File: src/rtl/mult_pkg.sv
// Shared definitions for the shift-add multiplier controller and its datapath.
package mult_pkg;
  typedef enum logic [1:0] {IDLE, RUN, DONE} state_t;

  localparam logic OP_ADD = 1'b1;
  localparam logic OP_SUB = 1'b0;
  localparam int   SHW    = 3;
endpackage

File: src/rtl/booth_skip_controller_if.sv
// Controller <-> datapath/host signal bundle; master is the controller side.
interface booth_skip_controller_if #(parameter int WIDTH = 4);
  logic                     start;
  logic [WIDTH-1:0]         B;
  logic                     op;
  logic [mult_pkg::SHW-1:0] A_shft_amt;
  logic [mult_pkg::SHW-1:0] B_shft_amt;
  logic                     done;
  logic                     busy;
  logic                     ready;
  logic [mult_pkg::SHW-1:0] step_cnt;

  modport master (input start, B,
                  output op, A_shft_amt, B_shft_amt, done, busy, ready, step_cnt);
  modport slave  (output start, B,
                  input op, A_shft_amt, B_shft_amt, done, busy, ready, step_cnt);
endinterface

File: src/rtl/booth_xition_finder.sv
// Finds the lowest in-scope Booth transition of B (bit differs from the bit below it,
// with prev standing in below bit 0), and reports its index and the bit value there.
module booth_xition_finder
  import mult_pkg::*;
#(
  parameter int WIDTH = 4
) (
  input  logic [WIDTH-1:0] B,
  input  logic             prev,
  input  logic [SHW-1:0]   n,
  output logic             found,
  output logic [SHW-1:0]   k,
  output logic             b_k
);
  logic [WIDTH-1:0] xit;

  assign xit = B ^ {B[WIDTH-2:0], prev};

  // Walk from MSB down so the last hit wins: lowest index has priority.
  always_comb begin
    found = 1'b0;
    k     = '0;
    b_k   = 1'b0;
    for (int i = WIDTH - 1; i >= 0; i--) begin
      if (xit[i] && (SHW'(i) < n)) begin
        found = 1'b1;
        k     = SHW'(i);
        b_k   = B[i];
      end
    end
  end
endmodule

File: src/rtl/booth_skip_controller.sv
// Radix-2 Booth controller with run skipping: one add/sub per transition of signed B.
module booth_skip_controller
  import mult_pkg::*;
#(
  parameter int WIDTH = 4
) (
  input  logic                   clk,
  input  logic                   rstN,
  booth_skip_controller_if.master bus
);
  state_t         state, state_nxt;
  logic [SHW-1:0] pos, pos_nxt;
  logic           prev, prev_nxt;
  logic [SHW-1:0] step, step_nxt;
  logic [SHW-1:0] n, k;
  logic           found, b_k;

  // Bits still unconsumed in the shifted datapath B register.
  assign n = SHW'(WIDTH) - pos;

  booth_xition_finder #(.WIDTH(WIDTH)) u_finder (
    .B     (bus.B),
    .prev  (prev),
    .n     (n),
    .found (found),
    .k     (k),
    .b_k   (b_k)
  );

  always_ff @(posedge clk or negedge rstN) begin
    if (!rstN) begin
      state <= IDLE;
      pos   <= '0;
      prev  <= 1'b0;
      step  <= '0;
    end else begin
      state <= state_nxt;
      pos   <= pos_nxt;
      prev  <= prev_nxt;
      step  <= step_nxt;
    end
  end

  always_comb begin
    state_nxt = state;
    pos_nxt   = pos;
    prev_nxt  = prev;
    step_nxt  = step;
    case (state)
      IDLE: if (bus.start) begin
        state_nxt = RUN;
        pos_nxt   = '0;
        prev_nxt  = 1'b0;
        step_nxt  = '0;
      end
      RUN: if (found) begin
        pos_nxt  = pos + k + SHW'(1);
        prev_nxt = b_k;
        step_nxt = step + SHW'(1);
      end else begin
        state_nxt = DONE;
      end
      default: state_nxt = state;
    endcase
  end

  always_comb begin
    bus.op         = OP_ADD;
    bus.A_shft_amt = '0;
    bus.B_shft_amt = '0;
    bus.done       = 1'b1;
    bus.busy       = 1'b0;
    bus.ready      = 1'b0;
    case (state)
      RUN: begin
        bus.busy = 1'b1;
        // 0->1 transition opens a run (subtract), 1->0 closes it (add).
        if (found) begin
          bus.done       = 1'b0;
          bus.op         = ~b_k;
          bus.A_shft_amt = pos + k;
          bus.B_shft_amt = k + SHW'(1);
        end
      end
      DONE:    bus.ready = 1'b1;
      default: ;
    endcase
  end

  assign bus.step_cnt = step;
endmodule

File: src/flat_wrapper.sv
// flat-port wrapper written by rule: the top's interface ports become plain ports
module booth_skip_controller_flat import mult_pkg::*;
#(
  parameter int WIDTH = 4
)
  (clk, rstN, bus_start, bus_B, bus_op, bus_A_shft_amt, bus_B_shft_amt, bus_done, bus_busy, bus_ready, bus_step_cnt);
  booth_skip_controller_if #(.WIDTH(WIDTH)) bus_i ();
  input  logic clk;
  input  logic rstN;
  input wire logic [$bits(bus_i.start)-1:0] bus_start;
  input wire logic [$bits(bus_i.B)-1:0] bus_B;
  output wire logic [$bits(bus_i.op)-1:0] bus_op;
  output wire logic [$bits(bus_i.A_shft_amt)-1:0] bus_A_shft_amt;
  output wire logic [$bits(bus_i.B_shft_amt)-1:0] bus_B_shft_amt;
  output wire logic [$bits(bus_i.done)-1:0] bus_done;
  output wire logic [$bits(bus_i.busy)-1:0] bus_busy;
  output wire logic [$bits(bus_i.ready)-1:0] bus_ready;
  output wire logic [$bits(bus_i.step_cnt)-1:0] bus_step_cnt;
  assign bus_i.start = bus_start;
  assign bus_i.B = bus_B;
  assign bus_op = bus_i.op;
  assign bus_A_shft_amt = bus_i.A_shft_amt;
  assign bus_B_shft_amt = bus_i.B_shft_amt;
  assign bus_done = bus_i.done;
  assign bus_busy = bus_i.busy;
  assign bus_ready = bus_i.ready;
  assign bus_step_cnt = bus_i.step_cnt;
  booth_skip_controller #(.WIDTH(WIDTH)) u_core (.clk(clk), .rstN(rstN), .bus(bus_i));
endmodule
File: config.mk
export PLATFORM = ihp-sg13g2
export DESIGN_NAME = booth_skip_controller_flat
export DESIGN_NICKNAME = d
export VERILOG_FILES = /design/src/rtl/mult_pkg.sv /design/src/rtl/booth_skip_controller_if.sv /design/src/rtl/booth_xition_finder.sv /design/src/rtl/booth_skip_controller.sv /design/src/flat_wrapper.sv
export SDC_FILE = /design/constraint.sdc
export NUM_CORES = 1
export LEC_CHECK = 0
export BUFFER_PORTS_ARGS = -buffer_cell sg13g2_buf_2
export CELL_PAD_IN_SITES_DETAIL_PLACEMENT = 0
export CELL_PAD_IN_SITES_GLOBAL_PLACEMENT = 1
export CORE_MARGIN = 20
export CORE_UTILIZATION = 42
export CTS_CLUSTER_DIAMETER = 200
export DETAILED_ROUTE_END_ITERATION = 16
export PLACE_DENSITY_LB_ADDON = 0.1
export SLEW_MARGIN = 10
export SYNTH_ARGS = -nofsm -noshare
export SYNTH_HDL_FRONTEND = slang
export SYNTH_SLANG_ARGS = --single-unit
File: constraint.sdc
create_clock -name clk -period 1.3 [get_ports clk]
set_input_delay 0.065 -clock clk [delete_from_list [all_inputs] [get_ports clk]]
set_output_delay 0.065 -clock clk [all_outputs]
set_load 0.03 [all_outputs]
==> results of run 1 <==
==> critical path, stage by stage (launching register included) <==
cell,delay [ns]
sg13g2_dfrbpq_2,0.21
sg13g2_buf_2,0.08
sg13g2_nand3b_1,0.18
sg13g2_buf_1,0.12
sg13g2_nand2_1,0.04
sg13g2_a22oi_1,0.05
sg13g2_or4_1,0.18
sg13g2_a21oi_1,0.09
sg13g2_o21ai_1,0.08
sg13g2_buf_2,0.13
==> per-layer routing <==
metal | part of all wire [%] | wire (um) | vias up | global-route usage, %
Metal5 | 0 | 0 | - | 0
Metal2 | 54 | 2260 | 520 | 13.7
Metal4 | 2.5 | 105 | 0 | 0.183
Metal1 | - | - | 592 | -
Metal3 | 44 | 1830 | 18 | 8.99
==> Yosys cell counts, types with 4 or more instances <==
cell / n
sg13g2_and2_1: 6
sg13g2_inv_1: 10
sg13g2_nand2_1: 17
sg13g2_nor2b_1: 4
sg13g2_mux2_1: 6
sg13g2_a22oi_1: 4
sg13g2_a21oi_1: 12
sg13g2_nor3_1: 4
sg13g2_xnor2_1: 4
sg13g2_nor2_1: 15
sg13g2_o21ai_1: 11
sg13g2_dfrbpq_1: 9
==> power by group <==
part	internal, uW	switching, uW
sequential	374	5.78
combinational	89.2	99.0
clock	48.4	68.6
total	512	173
==> timing repair <==
action                                  4_1_cts  5_1_grt
gates resized for setup                      22       24
pin swaps                                    11       17
endpoints found under the setup margin        9       16
setup buffers                                16       12
endpoints found under the hold margin         0        0
==> path summary, 6_finish.rpt <==
| path | startpoint | endpoint | slack [ns] | cells past startpoint |
|---|---|---|---|---|
| min in group clk | bus_start | u_core.state[0]$_DFFE_PN0P_ | 0.09 | 3 |
| worst min register to register | u_core.bus.step_cnt[0]$_DFFE_PN0P_ | u_core.bus.step_cnt[0]$_DFFE_PN0P_ | 0.33 | 2 |
| worst max-delay path | u_core.pos[2]$_DFFE_PN0P_ | bus_op | -0.09 | 9 |
| worst max register to register | u_core.pos[2]$_DFFE_PN0P_ | u_core.pos[2]$_DFFE_PN0P_ | -0.04 | 9 |
| max in group asynchronous | rstN | u_core.bus.step_cnt[1]$_DFFE_PN0P_ | 0.93 | 2 |
| worst min-delay path | rstN | u_core.bus.step_cnt[2]$_DFFE_PN0P_ | 0.06 | 1 |
==> kinds of logic (layout without fill, tap and decap cells) <==
| family | count (synthesis) | after routing |
|---|---|---|
| XOR/XNOR | 6 | 6 |
| flip-flops | 9 | 9 |
| multiplexers | 6 | 6 |
| AO/OA/AOI/OAI | 29 | 29 |
| buffers and inverters | 15 | 81 |
| AND/OR/NAND/NOR | 69 | 69 |
==> registers in the layout, summed over array words and instances, names as in the netlist <==
| signal | cells |
|---|---|
| u_core.bus.step_cnt | 3 |
| u_core.pos | 3 |
| u_core.prev | 1 |
| u_core.state | 2 |
==> per-stage QoR <==
step / instances / area, sq um / hold WS, ns / util [%] / setup TNS, ns
after floorplan: 134 / 1710 / 0.162 / - / 0
after global placement: 174 / 1970 / 0.228 / 51.3 / -0.0658
after detailed placement: 174 / 1970 / 0.230 / 51.3 / -0.0732
after CTS: 191 / 2200 / 0.0541 / 57.5 / -0.513
after global routing: 200 / 2370 / 0.0444 / 61.8 / -1.69
final: 200 / 2370 / 0.0601 / 61.8 / -0.384
==> final cells by class <==
cell class              count  share of cell area, %
clock inverters             1                  0.230
clock buffers               3                   1.15
multi-input cells         110                   50.4
repair buffers             67                   27.1
flip-flops and latches      9                   18.8
inverters                  10                   2.30
==> metrics.log, run 1 <==
INFO  metric layout_commonest_cell = sg13g2_buf_1
INFO  metric post_synthesis_simple_gate_area_fraction = a little under two fifths
INFO  metric clk_pin_slew_worst_setup_hold_paths = 0.06 ns
INFO  metric tritoncts = done
INFO  metric numCtsBuffers = 3
INFO  metric floorplan.initialDensity = 44.4%
INFO  metric final_estimated_routing_congestion_in_global_placement = ~0.51
INFO  metric synthesized_net_count = 141
INFO  metric synth_comb_area_leader = simple AND/OR/NAND/NOR gates
INFO  metric finalHoldViolCount = 0
INFO  metric num_rows = 16
INFO  metric postSynthRegisterBits = 9
INFO  metric seqCellArea = ~450 sq um
INFO  metric critical_path_class = reg -> out
INFO  metric peakVddDrop = around 7600 uV
INFO  metric number_of_instances_in_the_synthesized_netlist = approximately 130
INFO  metric post_synth_main_area_contributors = sg13g2_dfrbpq_1 26%, sg13g2_nand2_1 7.3%, sg13g2_nor2_1 6.4%, sg13g2_a21oi_1 6.4%, sg13g2_mux2_1 6.4%
INFO  metric clock_sink_count = 9
INFO  metric place_worst_setup_slack = -0.0472 ns
INFO  metric final.period_utilization = 107%
INFO  metric total_overflow_reported_by_the_global_router = 0
INFO  metric post_synth_num_cell_types = 32
INFO  metric power.density_cell_area = a little under 300 nW/um^2
INFO  metric most-common-layout-cells = 35 x sg13g2_buf_1, 27 x sg13g2_buf_2, 11 x sg13g2_inv_1, 11 x sg13g2_nand2_1, 11 x sg13g2_o21ai_1
INFO  metric post_synth_xor_area_fraction = under 10%
INFO  metric flow.area_growth_from_synthesis = 39.2%
INFO  metric drv_cap = 0
INFO  metric syn-cell-area = between 1500 and 2000 sq um
INFO  metric final-max-slew-violation-count = 0
INFO  metric portion_of_netlist_area_occupied_by_mux_cells = roughly 6.4%
INFO  metric drc_errors = 0
INFO  metric outcome = complete, but fails checks
INFO  metric period_needed = 1.39 ns
INFO  metric critPathMaxFanout = 3
INFO  metric synth.yosys.seq_area_share = around a quarter
INFO  metric drv_fanout = 0
INFO  metric fp.dieH = a little over 100 um
INFO  metric detailedRoute.firstIterationViolations = 85
INFO  metric first_pass_iters = 4
INFO  metric synthesis.area_per_instance = between 10 and 15 sq um
INFO  metric pin_count = 20
INFO  metric drt.antenna.violating_nets = 0
INFO  metric postCtsHoldBufs = 0
INFO  metric grt_start_max_net_pins = 9
INFO  metric cts_root_buffer = sg13g2_buf_2
INFO  metric tap-cell-count = 0
INFO  metric total_number_of_vias = between 1000 and 1500
INFO  metric place.port_buffers = 19
INFO  metric layout-drive-gt1-share = roughly a third
INFO  metric synth_top_cell_area_share = between 20% and 30%
INFO  metric worstPathArrival = about 1.3 ns
INFO  metric hold_class = in -> async
INFO  metric yosys_warning_total = 1
INFO  metric finalPower = 685 uW
INFO  metric wire_per_inst = roughly 21 um
INFO  metric violations = setup timing
INFO  metric rsz_0062_raised_after_global_routing = yes
INFO  metric clock_latency = between 0.15 and 0.2 ns
INFO  metric maxClockFrequency = just over 700 MHz
INFO  metric setup_slack = -0.0944 ns
INFO  metric n_antenna_cell = 0
INFO  metric die_w = a little over 100 um
INFO  metric grt_pass1_wl = ~6600 um
INFO  metric ys_dominant_reg_cell = sg13g2_dfrbpq_1
INFO  metric clock_skew = just over 0.004 ns
INFO  metric final_number_of_setup_violating_endpoints = 8
INFO  metric end_kind = output pin
INFO  metric clock_tree.buffer_depth = 2
INFO  metric max_slew_margin = between 80 and 90%
INFO  metric grt_total_usage = 5.55%
INFO  metric critical_path_required = 1.24 ns
INFO  metric post_drt_via_cell_ratio = around 5.7
INFO  metric first_global_vias = about 1200
INFO  metric worstSetupStartpointType = flop
INFO  metric worst_slew_pin_slew = approximately 0.25 ns
INFO  metric core_area = between 3000 and 4000 sq um
INFO  metric synth-compound-area-share = 16.4%
INFO  metric antenna_found_initial = 0
INFO  metric num-nets-final = between 200 and 250
INFO  metric detail_placement_hpwl = about 3100 um
INFO  metric htree_num_levels = 1
INFO  metric multi_input_area = between 1000 and 1500 sq um
INFO  metric power.static_leakage = ~0.11 uW
INFO  metric dieArea = 10700 sq um
INFO  metric wirelength = 4190 um
INFO  metric layout.filler_cells = roughly 230
INFO  metric synth.largest_area_cell = sg13g2_dfrbpq_1
No activity file was read; power rests on OpenSTA's default activity.
==> run 2: changes to the inputs <==
--- a/config.mk
+++ b/config.mk
@@ -8,12 +8,13 @@
 export BUFFER_PORTS_ARGS = -buffer_cell sg13g2_buf_2
 export CELL_PAD_IN_SITES_DETAIL_PLACEMENT = 0
 export CELL_PAD_IN_SITES_GLOBAL_PLACEMENT = 1
-export CORE_MARGIN = 20
-export CORE_UTILIZATION = 42
+export CORE_AREA = 20 20 83 86
 export CTS_CLUSTER_DIAMETER = 200
 export DETAILED_ROUTE_END_ITERATION = 16
+export DIE_AREA = 0 0 103 106
 export PLACE_DENSITY_LB_ADDON = 0.1
 export SLEW_MARGIN = 10
 export SYNTH_ARGS = -nofsm -noshare
 export SYNTH_HDL_FRONTEND = slang
+export SYNTH_HIERARCHICAL = 1
 export SYNTH_SLANG_ARGS = --single-unit
==> run 2 against run 1 <==
The run still ends with setup timing unresolved. Sequential cell count stayed put. Fmax is 20% lower. Non-clock buffer count is 5 higher. Synthesized cell count is 16% lower. Sequential share of layout area is 0.40 points lower. Die area is 1.6% higher. Cell count is 8.0% lower. Total power is 26% lower. Area after synthesis is 9.8% lower. Critical endpoint is now bus_A_shft_amt[2]. Highest routed layer unchanged.
==> metrics.log, run 2 <==
INFO  metric post_drt_via_cell_ratio = 5.52 (-2.4%)
INFO  metric critPathMaxFanout = 5 (+2)
INFO  metric grt_pass1_wl = 5910 um (-11%)
INFO  metric cp_top_family = buffers and inverters
INFO  metric top_signal_layer_used = Metal4
INFO  metric synth_top_cell_area_share = 28.7% (+2.8 points)
INFO  metric worstPathArrival = 1.68 ns (+0.35 ns)
INFO  metric layout.filler_cells = 205 (-9.7%)
INFO  metric wire_per_inst = 20.7 um (-1.1%)
INFO  metric reg2reg_setup_slack = -0.38 ns (-0.34 ns)
INFO  metric clock_skew = 0.00891 ns (+0.00479 ns)
INFO  metric final.period_utilization = 134% (+27 points)
INFO  metric power.density_cell_area = 209 nW/um^2 (-28%)
INFO  metric final_estimated_routing_congestion_in_global_placement = 0.474 (-6.3%)
INFO  metric final-max-slew-violation-count = 0 (unchanged)
INFO  metric htree_num_levels = 1 (unchanged)
INFO  metric max_slew_margin = 90.3% (+0.44 points)
INFO  metric clock_tree.buffer_depth = 2 (unchanged)
INFO  metric fp.dieH = 106 um (+2.3%)
INFO  metric grt_total_usage = 4.79% (-0.76 points)
INFO  metric tap-cell-count = 0 (unchanged)
INFO  metric worst-path-buf-inv = 4 (+1)
INFO  metric power.clock.fraction = 22.0% (+4.9 points)
INFO  metric place_worst_setup_slack = -0.311 ns (-0.264 ns)
INFO  metric first_pass_iters = 4 (unchanged)
INFO  metric timing.critical_path.mode_cell = sg13g2_buf_2
INFO  metric hold_class = in -> async
INFO  metric wirelength = 3810 um (-9.0%)
INFO  metric postSynthRegisterBits = 9 (unchanged)
INFO  metric worstSetupStartpointType = flop
INFO  metric die_w = 103 um (-0.63%)
INFO  metric clk_pin_slew_worst_setup_hold_paths = 0.06 ns (about the same)
INFO  metric drc_errors = 0 (unchanged)
INFO  metric post_synth_main_area_contributors = sg13g2_dfrbpq_1 29%, sg13g2_o21ai_1 7.7%, sg13g2_nor2_1 6.6%, sg13g2_xnor2_1 6.6%, sg13g2_mux2_1 4.7%
INFO  metric clock_latency = 0.16 ns (about the same)
INFO  metric layout-drive-gt1-share = 37.5% (+4.0 points)
INFO  metric critPathMaxStageDelay = 0.20 ns (about the same)
INFO  metric ys_dominant_reg_cell = sg13g2_dfrbpq_1
INFO  metric drt-metal2-wl = 2270 um (+0.44%)
INFO  metric final_number_of_setup_violating_endpoints = 17 (+9)
INFO  metric setup_slack = -0.445 ns (-0.351 ns)
INFO  metric route.metal4.wl = 101 um (-3.8%)
INFO  metric synth_comb_area_leader = simple AND/OR/NAND/NOR gates
INFO  metric worst_slew_pin_slew = 0.242 ns (-0.0111 ns)
INFO  metric r2r_cell_count = 12 (+3)
INFO  metric critical_path_required = 1.24 ns (about the same)
INFO  metric fin_worst_hold_slack = 0.0605 ns (+0.000394 ns)
INFO  metric violations = setup timing
INFO  metric maxClockFrequency = 573 MHz (-20%)
INFO  metric first_global_vias = 987 (-16%)
INFO  metric cts_root_buffer = sg13g2_buf_2
INFO  metric r2r-start = u_core/pos[1]$_DFFE_PN0P_
INFO  metric flow.area_growth_from_synthesis = 57.7%
INFO  metric dieArea = 10900 sq um (+1.6%)
INFO  metric rsz_0062_raised_after_global_routing = yes
INFO  metric detail_placement_hpwl = 2680 um (-14%)
INFO  metric antenna_found_initial = 0 (unchanged)
INFO  metric power.static_leakage = 0.103 uW (-1.9%)
INFO  metric num_rows = 16 (unchanged)
INFO  metric layout_commonest_cell = sg13g2_buf_1
INFO  metric cpMaxStageDelayCell = sg13g2_dfrbpq_2
INFO  metric most-common-layout-cells = 33 x sg13g2_buf_1, 27 x sg13g2_buf_2, 13 x sg13g2_buf_8, 13 x sg13g2_o21ai_1
INFO  metric finalHoldViolCount = 0 (unchanged)
INFO  metric num-nets-final = 192 (-7.7%)
INFO  metric p_comb_share = 6.2% (-21 points)
INFO  metric grt_start_max_net_pins = 9 (unchanged)
INFO  metric peakVddDrop = 4230 uV (-44%)
INFO  metric synthesis.area_per_instance = 13.6 sq um (+7.0%)
INFO  metric metal3_wirelength = 1440 um (-21%)
INFO  metric synth.largest_area_cell = sg13g2_dfrbpq_1
INFO  metric outcome = complete, but fails checks
INFO  metric post_synth_num_cell_types = 33 (+3.1%)
INFO  metric drv_fanout = 0 (unchanged)
INFO  metric drt.antenna.violating_nets = 0 (unchanged)
INFO  metric total_overflow_reported_by_the_global_router = 0 (unchanged)
INFO  metric portion_of_netlist_area_occupied_by_mux_cells = 4.73% (-1.7 points)
INFO  metric syn-cell-area = 1530 sq um (-9.8%)
INFO  metric finalPower = 506 uW (-26%)
INFO  metric synthMostInstantiatedCell = sg13g2_nor2_1
INFO  metric synth-compound-area-share = 20.4% (+4.0 points)
INFO  metric period_needed = 1.75 ns (+0.351 ns)
INFO  metric n_antenna_cell = 0 (unchanged)
INFO  metric post_synth_xor_area_fraction = 9.46% (+4.3 points)
INFO  metric floorplan.initialDensity = 40.7% (-3.7 points)
INFO  metric p_switching = 80.9 uW (-53%)
INFO  metric share_seq_of_total_power = 71.8% (+16 points)
INFO  metric yosys_warning_total = 5 (+4)
INFO  metric switching_fraction_of_total_power = 16.0% (-9.3 points)
INFO  metric end_kind = output pin
INFO  metric tritoncts = done
INFO  metric setup_tns = -5.44 ns (-5.06 ns)
INFO  metric clock_sink_count = 9 (unchanged)
INFO  metric power_internal = 425 uW (-17%)
INFO  metric total_number_of_vias = 1015 (-10%)
INFO  metric number_of_instances_in_the_synthesized_netlist = 113 (-16%)
INFO  metric core_area = 3770 sq um (-1.5%)
INFO  metric critical_register_to_register_path_endpoint = u_core/pos[2]$_DFFE_PN0P_
INFO  metric drv_cap = 0 (unchanged)
INFO  metric detailedRoute.firstIterationViolations = 42 (-51%)
INFO  metric netlist_top_cells_count = 14 x sg13g2_nor2_1, 13 x sg13g2_o21ai_1, 9 x sg13g2_dfrbpq_1
INFO  metric synthesized_net_count = 120 (-15%)
INFO  metric pin_count = 20 (unchanged)
INFO  metric numCtsBuffers = 3 (unchanged)
INFO  metric place.port_buffers = 19 (unchanged)
INFO  metric post_synthesis_simple_gate_area_fraction = 27.8% (-8.9 points)
INFO  metric crit_chain = nor2_2, xnor2_1, buf_1, nor2_2, o21ai_1, a221oi_1, buf_2, buf_2, a21oi_2, o21ai_1, xnor2_1, nor2_1, buf_2
INFO  metric critical_path_class = reg -> out
INFO  metric synth.yosys.seq_area_share = 28.7% (+2.8 points)
-- run 2: cell count changes in the layout (fill, tap and decap cells not counted), sizes merged, moves of 3 or more --
cell,change
a21oi,-6
a21o,+4
nand2,-9
xnor2,+3
buf,+5
nor2b,-3
-- run 2: power by group through the flow --
stage	Clock (uW)	Combinational, uW	Sequential, uW
2_1_floorplan	0	19.8	369
3_3_place_gp	0	29.6	369
3_5_place_dp	0	30.4	369
4_1_cts	114	30.8	363
5_1_grt	125	34.5	362
6_report	111	31.5	363
-- run 2: kinds of logic after synthesis --
family | Yosys count
compound gates | 30
xor+xnor | 10
buf+inv | 13
flops | 9
mux | 4
other cells | 1
simple gates | 46
-- run 2: timing repair --
item | CTS | global route
pin swaps | 18 | 17
resized for setup | 34 | 20
endpoints found under the setup margin | 15 | 17
hold endpoints to repair | 0 | 0
setup buffers | 17 | 9
hold buffers | 0 | 0
-- run 2: worst max path at each step --
stage / from / end / slack (ns) / depth (start not counted)
6_report: u_core/pos[1]$_DFFE_PN0P_ / bus_A_shft_amt[2] / -0.45 / 13
5_1_grt: u_core/pos[1]$_DFFE_PN0P_ / bus_A_shft_amt[2] / -0.60 / 13
4_1_cts: u_core/pos[1]$_DFFE_PN0P_ / bus_A_shft_amt[2] / -0.42 / 13
3_5_place_dp: u_core/pos[1]$_DFFE_PN0P_ / bus_A_shft_amt[2] / -0.31 / 12
3_3_place_gp: u_core/pos[1]$_DFFE_PN0P_ / bus_A_shft_amt[2] / -0.21 / 12
2_1_floorplan: u_core/pos[0]$_DFFE_PN0P_ / u_core/pos[2]$_DFFE_PN0P_ / -0.32 / 11
-- run 2: final cells by class --
class / count / area, sq um / area share [%]
Clock buffer: 3 / 27.2 / 1.12
Clock inverter: 1 / 5.44 / 0.225
Inverter: 8 / 63.5 / 2.62
Multi-Input combinational cell: 90 / 1020 / 42.0
Sequential cell: 9 / 446 / 18.4
Tie cell: 1 / 7.26 / 0.300
Timing Repair Buffer: 72 / 855 / 35.3
-- run 2: through the flow --
stage,cell area [sq um],std cells,utilization (%)
finish,2420,184,64.1
floorplan,1570,113,-
global route,2420,184,64.1
detailed placement,1890,158,50.0
global placement,1890,158,50.0
CTS,2280,179,60.3
-- run 2: routing by layer --
metal	GRT usage, %	vias up
Metal3	6.85	19
Metal1	-	532
Metal5	0	-
Metal2	13.3	464
Metal4	0	0
==> run 3: changes to the inputs <==
--- a/config.mk
+++ b/config.mk
@@ -5,13 +5,13 @@
 export SDC_FILE = /design/constraint.sdc
 export NUM_CORES = 1
 export LEC_CHECK = 0
-export BUFFER_PORTS_ARGS = -buffer_cell sg13g2_buf_2
 export CELL_PAD_IN_SITES_DETAIL_PLACEMENT = 0
 export CELL_PAD_IN_SITES_GLOBAL_PLACEMENT = 1
 export CORE_AREA = 20 20 83 86
 export CTS_CLUSTER_DIAMETER = 200
 export DETAILED_ROUTE_END_ITERATION = 16
 export DIE_AREA = 0 0 103 106
+export DONT_BUFFER_PORTS = 1
 export PLACE_DENSITY_LB_ADDON = 0.1
 export SLEW_MARGIN = 10
 export SYNTH_ARGS = -nofsm -noshare
==> run 3 against run 2 <==
The flow still finishes with violations (setup timing). Utilization is 2.9 points lower. Critical path depth is the same. Global-route usage fell by 0.26 points. Cell count is 6.5% lower. Register-to-register slack improved by 0.03 ns. Hold slack lost 0.023 ns. Total power down 2.6%. Sequential power about the same. Sequential share of layout area increased by 0.87 points. Die area did not move. Count of clock-buffer cells in the layout unchanged. Highest routed layer unchanged.
==> metrics.log, run 3 (synthesis results as in run 2) <==
INFO  metric cp_top_family = buffers and inverters
INFO  metric top_signal_layer_used = Metal4
INFO  metric power.density_cell_area = 213 nW/um^2 (+2.0%)
INFO  metric setup_tns = -4.02 ns (+1.43 ns)
INFO  metric drv_cap = 0 (unchanged)
INFO  metric grt_start_max_net_pins = 11 (+2)
INFO  metric antenna_found_initial = 0 (unchanged)
INFO  metric critPathMaxFanout = 4 (-1)
INFO  metric critical_path_required = 1.24 ns (about the same)
INFO  metric period_needed = 1.67 ns (-0.0766 ns)
INFO  metric max_slew_margin = 88.9% (-1.5 points)
INFO  metric worstHoldEndpoint = u_core/state[0]$_DFFE_PN0P_
INFO  metric cts_root_buffer = sg13g2_buf_2
INFO  metric r2r-start = u_core/pos[0]$_DFFE_PN0P_
INFO  metric reg2reg_setup_slack = -0.35 ns (+0.03 ns)
INFO  metric die_w = 103 um (unchanged)
INFO  metric n_antenna_cell = 0 (unchanged)
INFO  metric cpMaxStageDelayCell = sg13g2_dfrbpq_2
INFO  metric first_pass_iters = 4 (unchanged)
INFO  metric num_rows = 16 (unchanged)
INFO  metric clock_sink_count = 9 (unchanged)
INFO  metric route.metal4.wl = 8 um (-92%)
INFO  metric total_number_of_vias = 919 (-9.5%)
INFO  metric worstSetupStartpointType = flop
INFO  metric finalPower = 492 uW (-2.6%)
INFO  metric total_overflow_reported_by_the_global_router = 0 (unchanged)
INFO  metric worstPathArrival = 1.60 ns (-0.08 ns)
INFO  metric wire_per_inst = 20.1 um (-3.1%)
INFO  metric clock_latency = 0.16 ns (about the same)
INFO  metric final-max-slew-violation-count = 0 (unchanged)
INFO  metric finalHoldViolCount = 0 (unchanged)
INFO  metric place.port_buffers = 0 (-19)
INFO  metric crit_chain = nor2_2, xnor2_1, buf_2, nand2_1, a21o_1, a221oi_1, buf_2, buf_8, nand3_1, o21ai_1, xnor2_1, nor2_1, buf_2
INFO  metric critical_path_class = reg -> out
INFO  metric timing.critical_path.mode_cell = sg13g2_buf_2
INFO  metric clock_tree.buffer_depth = 2 (unchanged)
INFO  metric switching_fraction_of_total_power = 14.2% (-1.8 points)
INFO  metric final_estimated_routing_congestion_in_global_placement = 0.487 (+2.8%)
INFO  metric share_seq_of_total_power = 73.8% (+2.0 points)
INFO  metric drv_fanout = 0 (unchanged)
INFO  metric hold_class = in -> reg
INFO  metric power_internal = 422 uW (-0.57%)
INFO  metric power.clock.fraction = 22.2% (+0.2 points)
INFO  metric setup_slack = -0.369 ns (+0.0766 ns)
INFO  metric wirelength = 3450 um (-9.5%)
INFO  metric end_kind = output pin
INFO  metric clk_pin_slew_worst_setup_hold_paths = 0.06 ns (about the same)
INFO  metric drt.antenna.violating_nets = 0 (unchanged)
INFO  metric dieArea = 10900 sq um (unchanged)
INFO  metric drc_errors = 0 (unchanged)
INFO  metric power.static_leakage = 0.109 uW (+5.2%)
INFO  metric fp.dieH = 106 um (unchanged)
INFO  metric num-nets-final = 180 (-6.3%)
INFO  metric htree_num_levels = 1 (unchanged)
INFO  metric outcome = complete, but fails checks
INFO  metric metal3_wirelength = 1390 um (-4.0%)
INFO  metric final_number_of_setup_violating_endpoints = 16 (-1)
INFO  metric pin_count = 20 (unchanged)
INFO  metric layout_commonest_cell = sg13g2_buf_1
INFO  metric drt-metal2-wl = 2060 um (-9.3%)
INFO  metric worst_slew_pin_slew = 0.279 ns (+0.0366 ns)
INFO  metric hold_depth = 2
INFO  metric flow.area_growth_from_synthesis = 50.6%
INFO  metric maxClockFrequency = 599 MHz (+4.6%)
INFO  metric rsz_0062_raised_after_global_routing = yes
INFO  metric crit_start = u_core/pos[0]$_DFFE_PN0P_
INFO  metric worst_hold_startpoint = bus_start
INFO  metric tritoncts = done
INFO  metric tap-cell-count = 0 (unchanged)
INFO  metric grt_pass1_wl = 5600 um (-5.2%)
INFO  metric post_drt_via_cell_ratio = 5.34 (-3.1%)
INFO  metric most-common-layout-cells = 31 x sg13g2_buf_1, 16 x sg13g2_buf_2, 13 x sg13g2_o21ai_1
INFO  metric numCtsBuffers = 3 (unchanged)
INFO  metric grt_total_usage = 4.53% (-0.26 points)
INFO  metric clock_skew = 0.00877 ns (-0.000138 ns)
INFO  metric peakVddDrop = 1240 uV (-71%)
INFO  metric final.period_utilization = 128% (-5.9 points)
INFO  metric p_comb_share = 4.0% (-2.2 points)
INFO  metric first_global_vias = 949 (-3.9%)
INFO  metric detailedRoute.firstIterationViolations = 22 (-48%)
INFO  metric critical_register_to_register_path_endpoint = u_core/pos[2]$_DFFE_PN0P_
INFO  metric r2r_cell_count = 13 (+1)
INFO  metric p_switching = 70.1 uW (-13%)
INFO  metric detail_placement_hpwl = 2490 um (-7.1%)
INFO  metric critPathMaxStageDelay = 0.21 ns (about the same)
INFO  metric worst-path-buf-inv = 4 (unchanged)
INFO  metric layout-drive-gt1-share = 30.8% (-6.7 points)
INFO  metric core_area = 3770 sq um (unchanged)
INFO  metric violations = setup timing
INFO  metric floorplan.initialDensity = 40.7% (unchanged)
==> run 3: cell count changes in the layout (fill, tap and decap cells not counted) <==
| cell | delta |
|---|---|
| sg13g2_buf_2 | -11 |
| sg13g2_a21oi_2 | -1 |
| sg13g2_dlygate4sd3_1 | +2 |
| sg13g2_nor2_1 | +1 |
| sg13g2_buf_1 | -2 |
| sg13g2_nand2_1 | +2 |
| sg13g2_buf_16 | +1 |
| sg13g2_a21oi_1 | +1 |
| sg13g2_nand2_2 | -2 |
| sg13g2_buf_4 | +1 |
| sg13g2_nor2_2 | -1 |
| sg13g2_buf_8 | -3 |
==> run 3: layer usage <==
layer / global-route usage (%) / vias to the layer above
Metal5: 0 / -
Metal4: 0 / 0
Metal3: 6.85 / 4
Metal2: 12.0 / 400
Metal1: - / 515
==> run 3: layout make-up <==
class                   count  area (sq um)
flip-flops and latches      9           446
clock inverters             1          5.44
clock buffers               3          27.2
multi-input cells          90          1000
tie cells                   1          7.26
fillers                   215          1460
inverters                   8          63.5
repair buffers             60           762
==> run 3: worst max path at each step <==
| stage | endpoint | slack [ns] | cells past startpoint |
|---|---|---|---|
| after floorplan | u_core/pos[2]$_DFFE_PN0P_ | -0.32 | 11 |
| after global placement | bus_A_shft_amt[2] | -0.24 | 12 |
| after CTS | bus_A_shft_amt[2] | -0.32 | 13 |
| after detailed placement | bus_A_shft_amt[2] | -0.26 | 12 |
| final | bus_A_shft_amt[2] | -0.37 | 13 |
| after global routing | bus_A_shft_amt[2] | -0.51 | 13 |
==> run 3: worst reg2reg max path, stage by stage (launching register included) <==
cell and delay [ns]:
sg13g2_dfrbpq_2 0.21, sg13g2_nor2_2 0.07, sg13g2_xnor2_1 0.12, sg13g2_buf_2 0.13
sg13g2_nand2_1 0.08, sg13g2_a21o_1 0.13, sg13g2_a221oi_1 0.09, sg13g2_buf_2 0.14
sg13g2_buf_2 0.09, sg13g2_buf_2 0.07, sg13g2_nor2_2 0.03, sg13g2_o21ai_1 0.13
sg13g2_mux2_1 0.19, sg13g2_a22oi_1 0.08
==> run 3: stage by stage <==
stage | instances | instance area (sq um) | worst slack (ns) | hold slack, ns | util (%)
2_1_floorplan | 113 | 1570 | -0.323 | 0.162 | -
3_3_place_gp | 144 | 1800 | -0.236 | 0.166 | 47.7
3_5_place_dp | 144 | 1800 | -0.262 | 0.166 | 47.7
4_1_cts | 170 | 2180 | -0.323 | 0.00502 | 57.8
5_1_grt | 172 | 2310 | -0.508 | 0.0417 | 61.3
6_report | 172 | 2310 | -0.369 | 0.0373 | 61.3
==> run 3: power by group through the flow <==
stage | Sequential [uW] | Combinational [uW] | Clock, uW
2_1_floorplan | 369 | 19.8 | 0
3_3_place_gp | 369 | 12.1 | 0
3_5_place_dp | 369 | 12.3 | 0
4_1_cts | 363 | 16.1 | 111
5_1_grt | 362 | 21.6 | 124
6_report | 363 | 19.7 | 109
==> run 3: timing repair <==
action                                  in CTS  in global routing
setup buffers                               23                  3
endpoints found under the hold margin        5                  4
resized for setup                           26                 15
endpoints found under the setup margin      15                 17
hold buffers                                 1                  1
pin swaps                                   12                  4
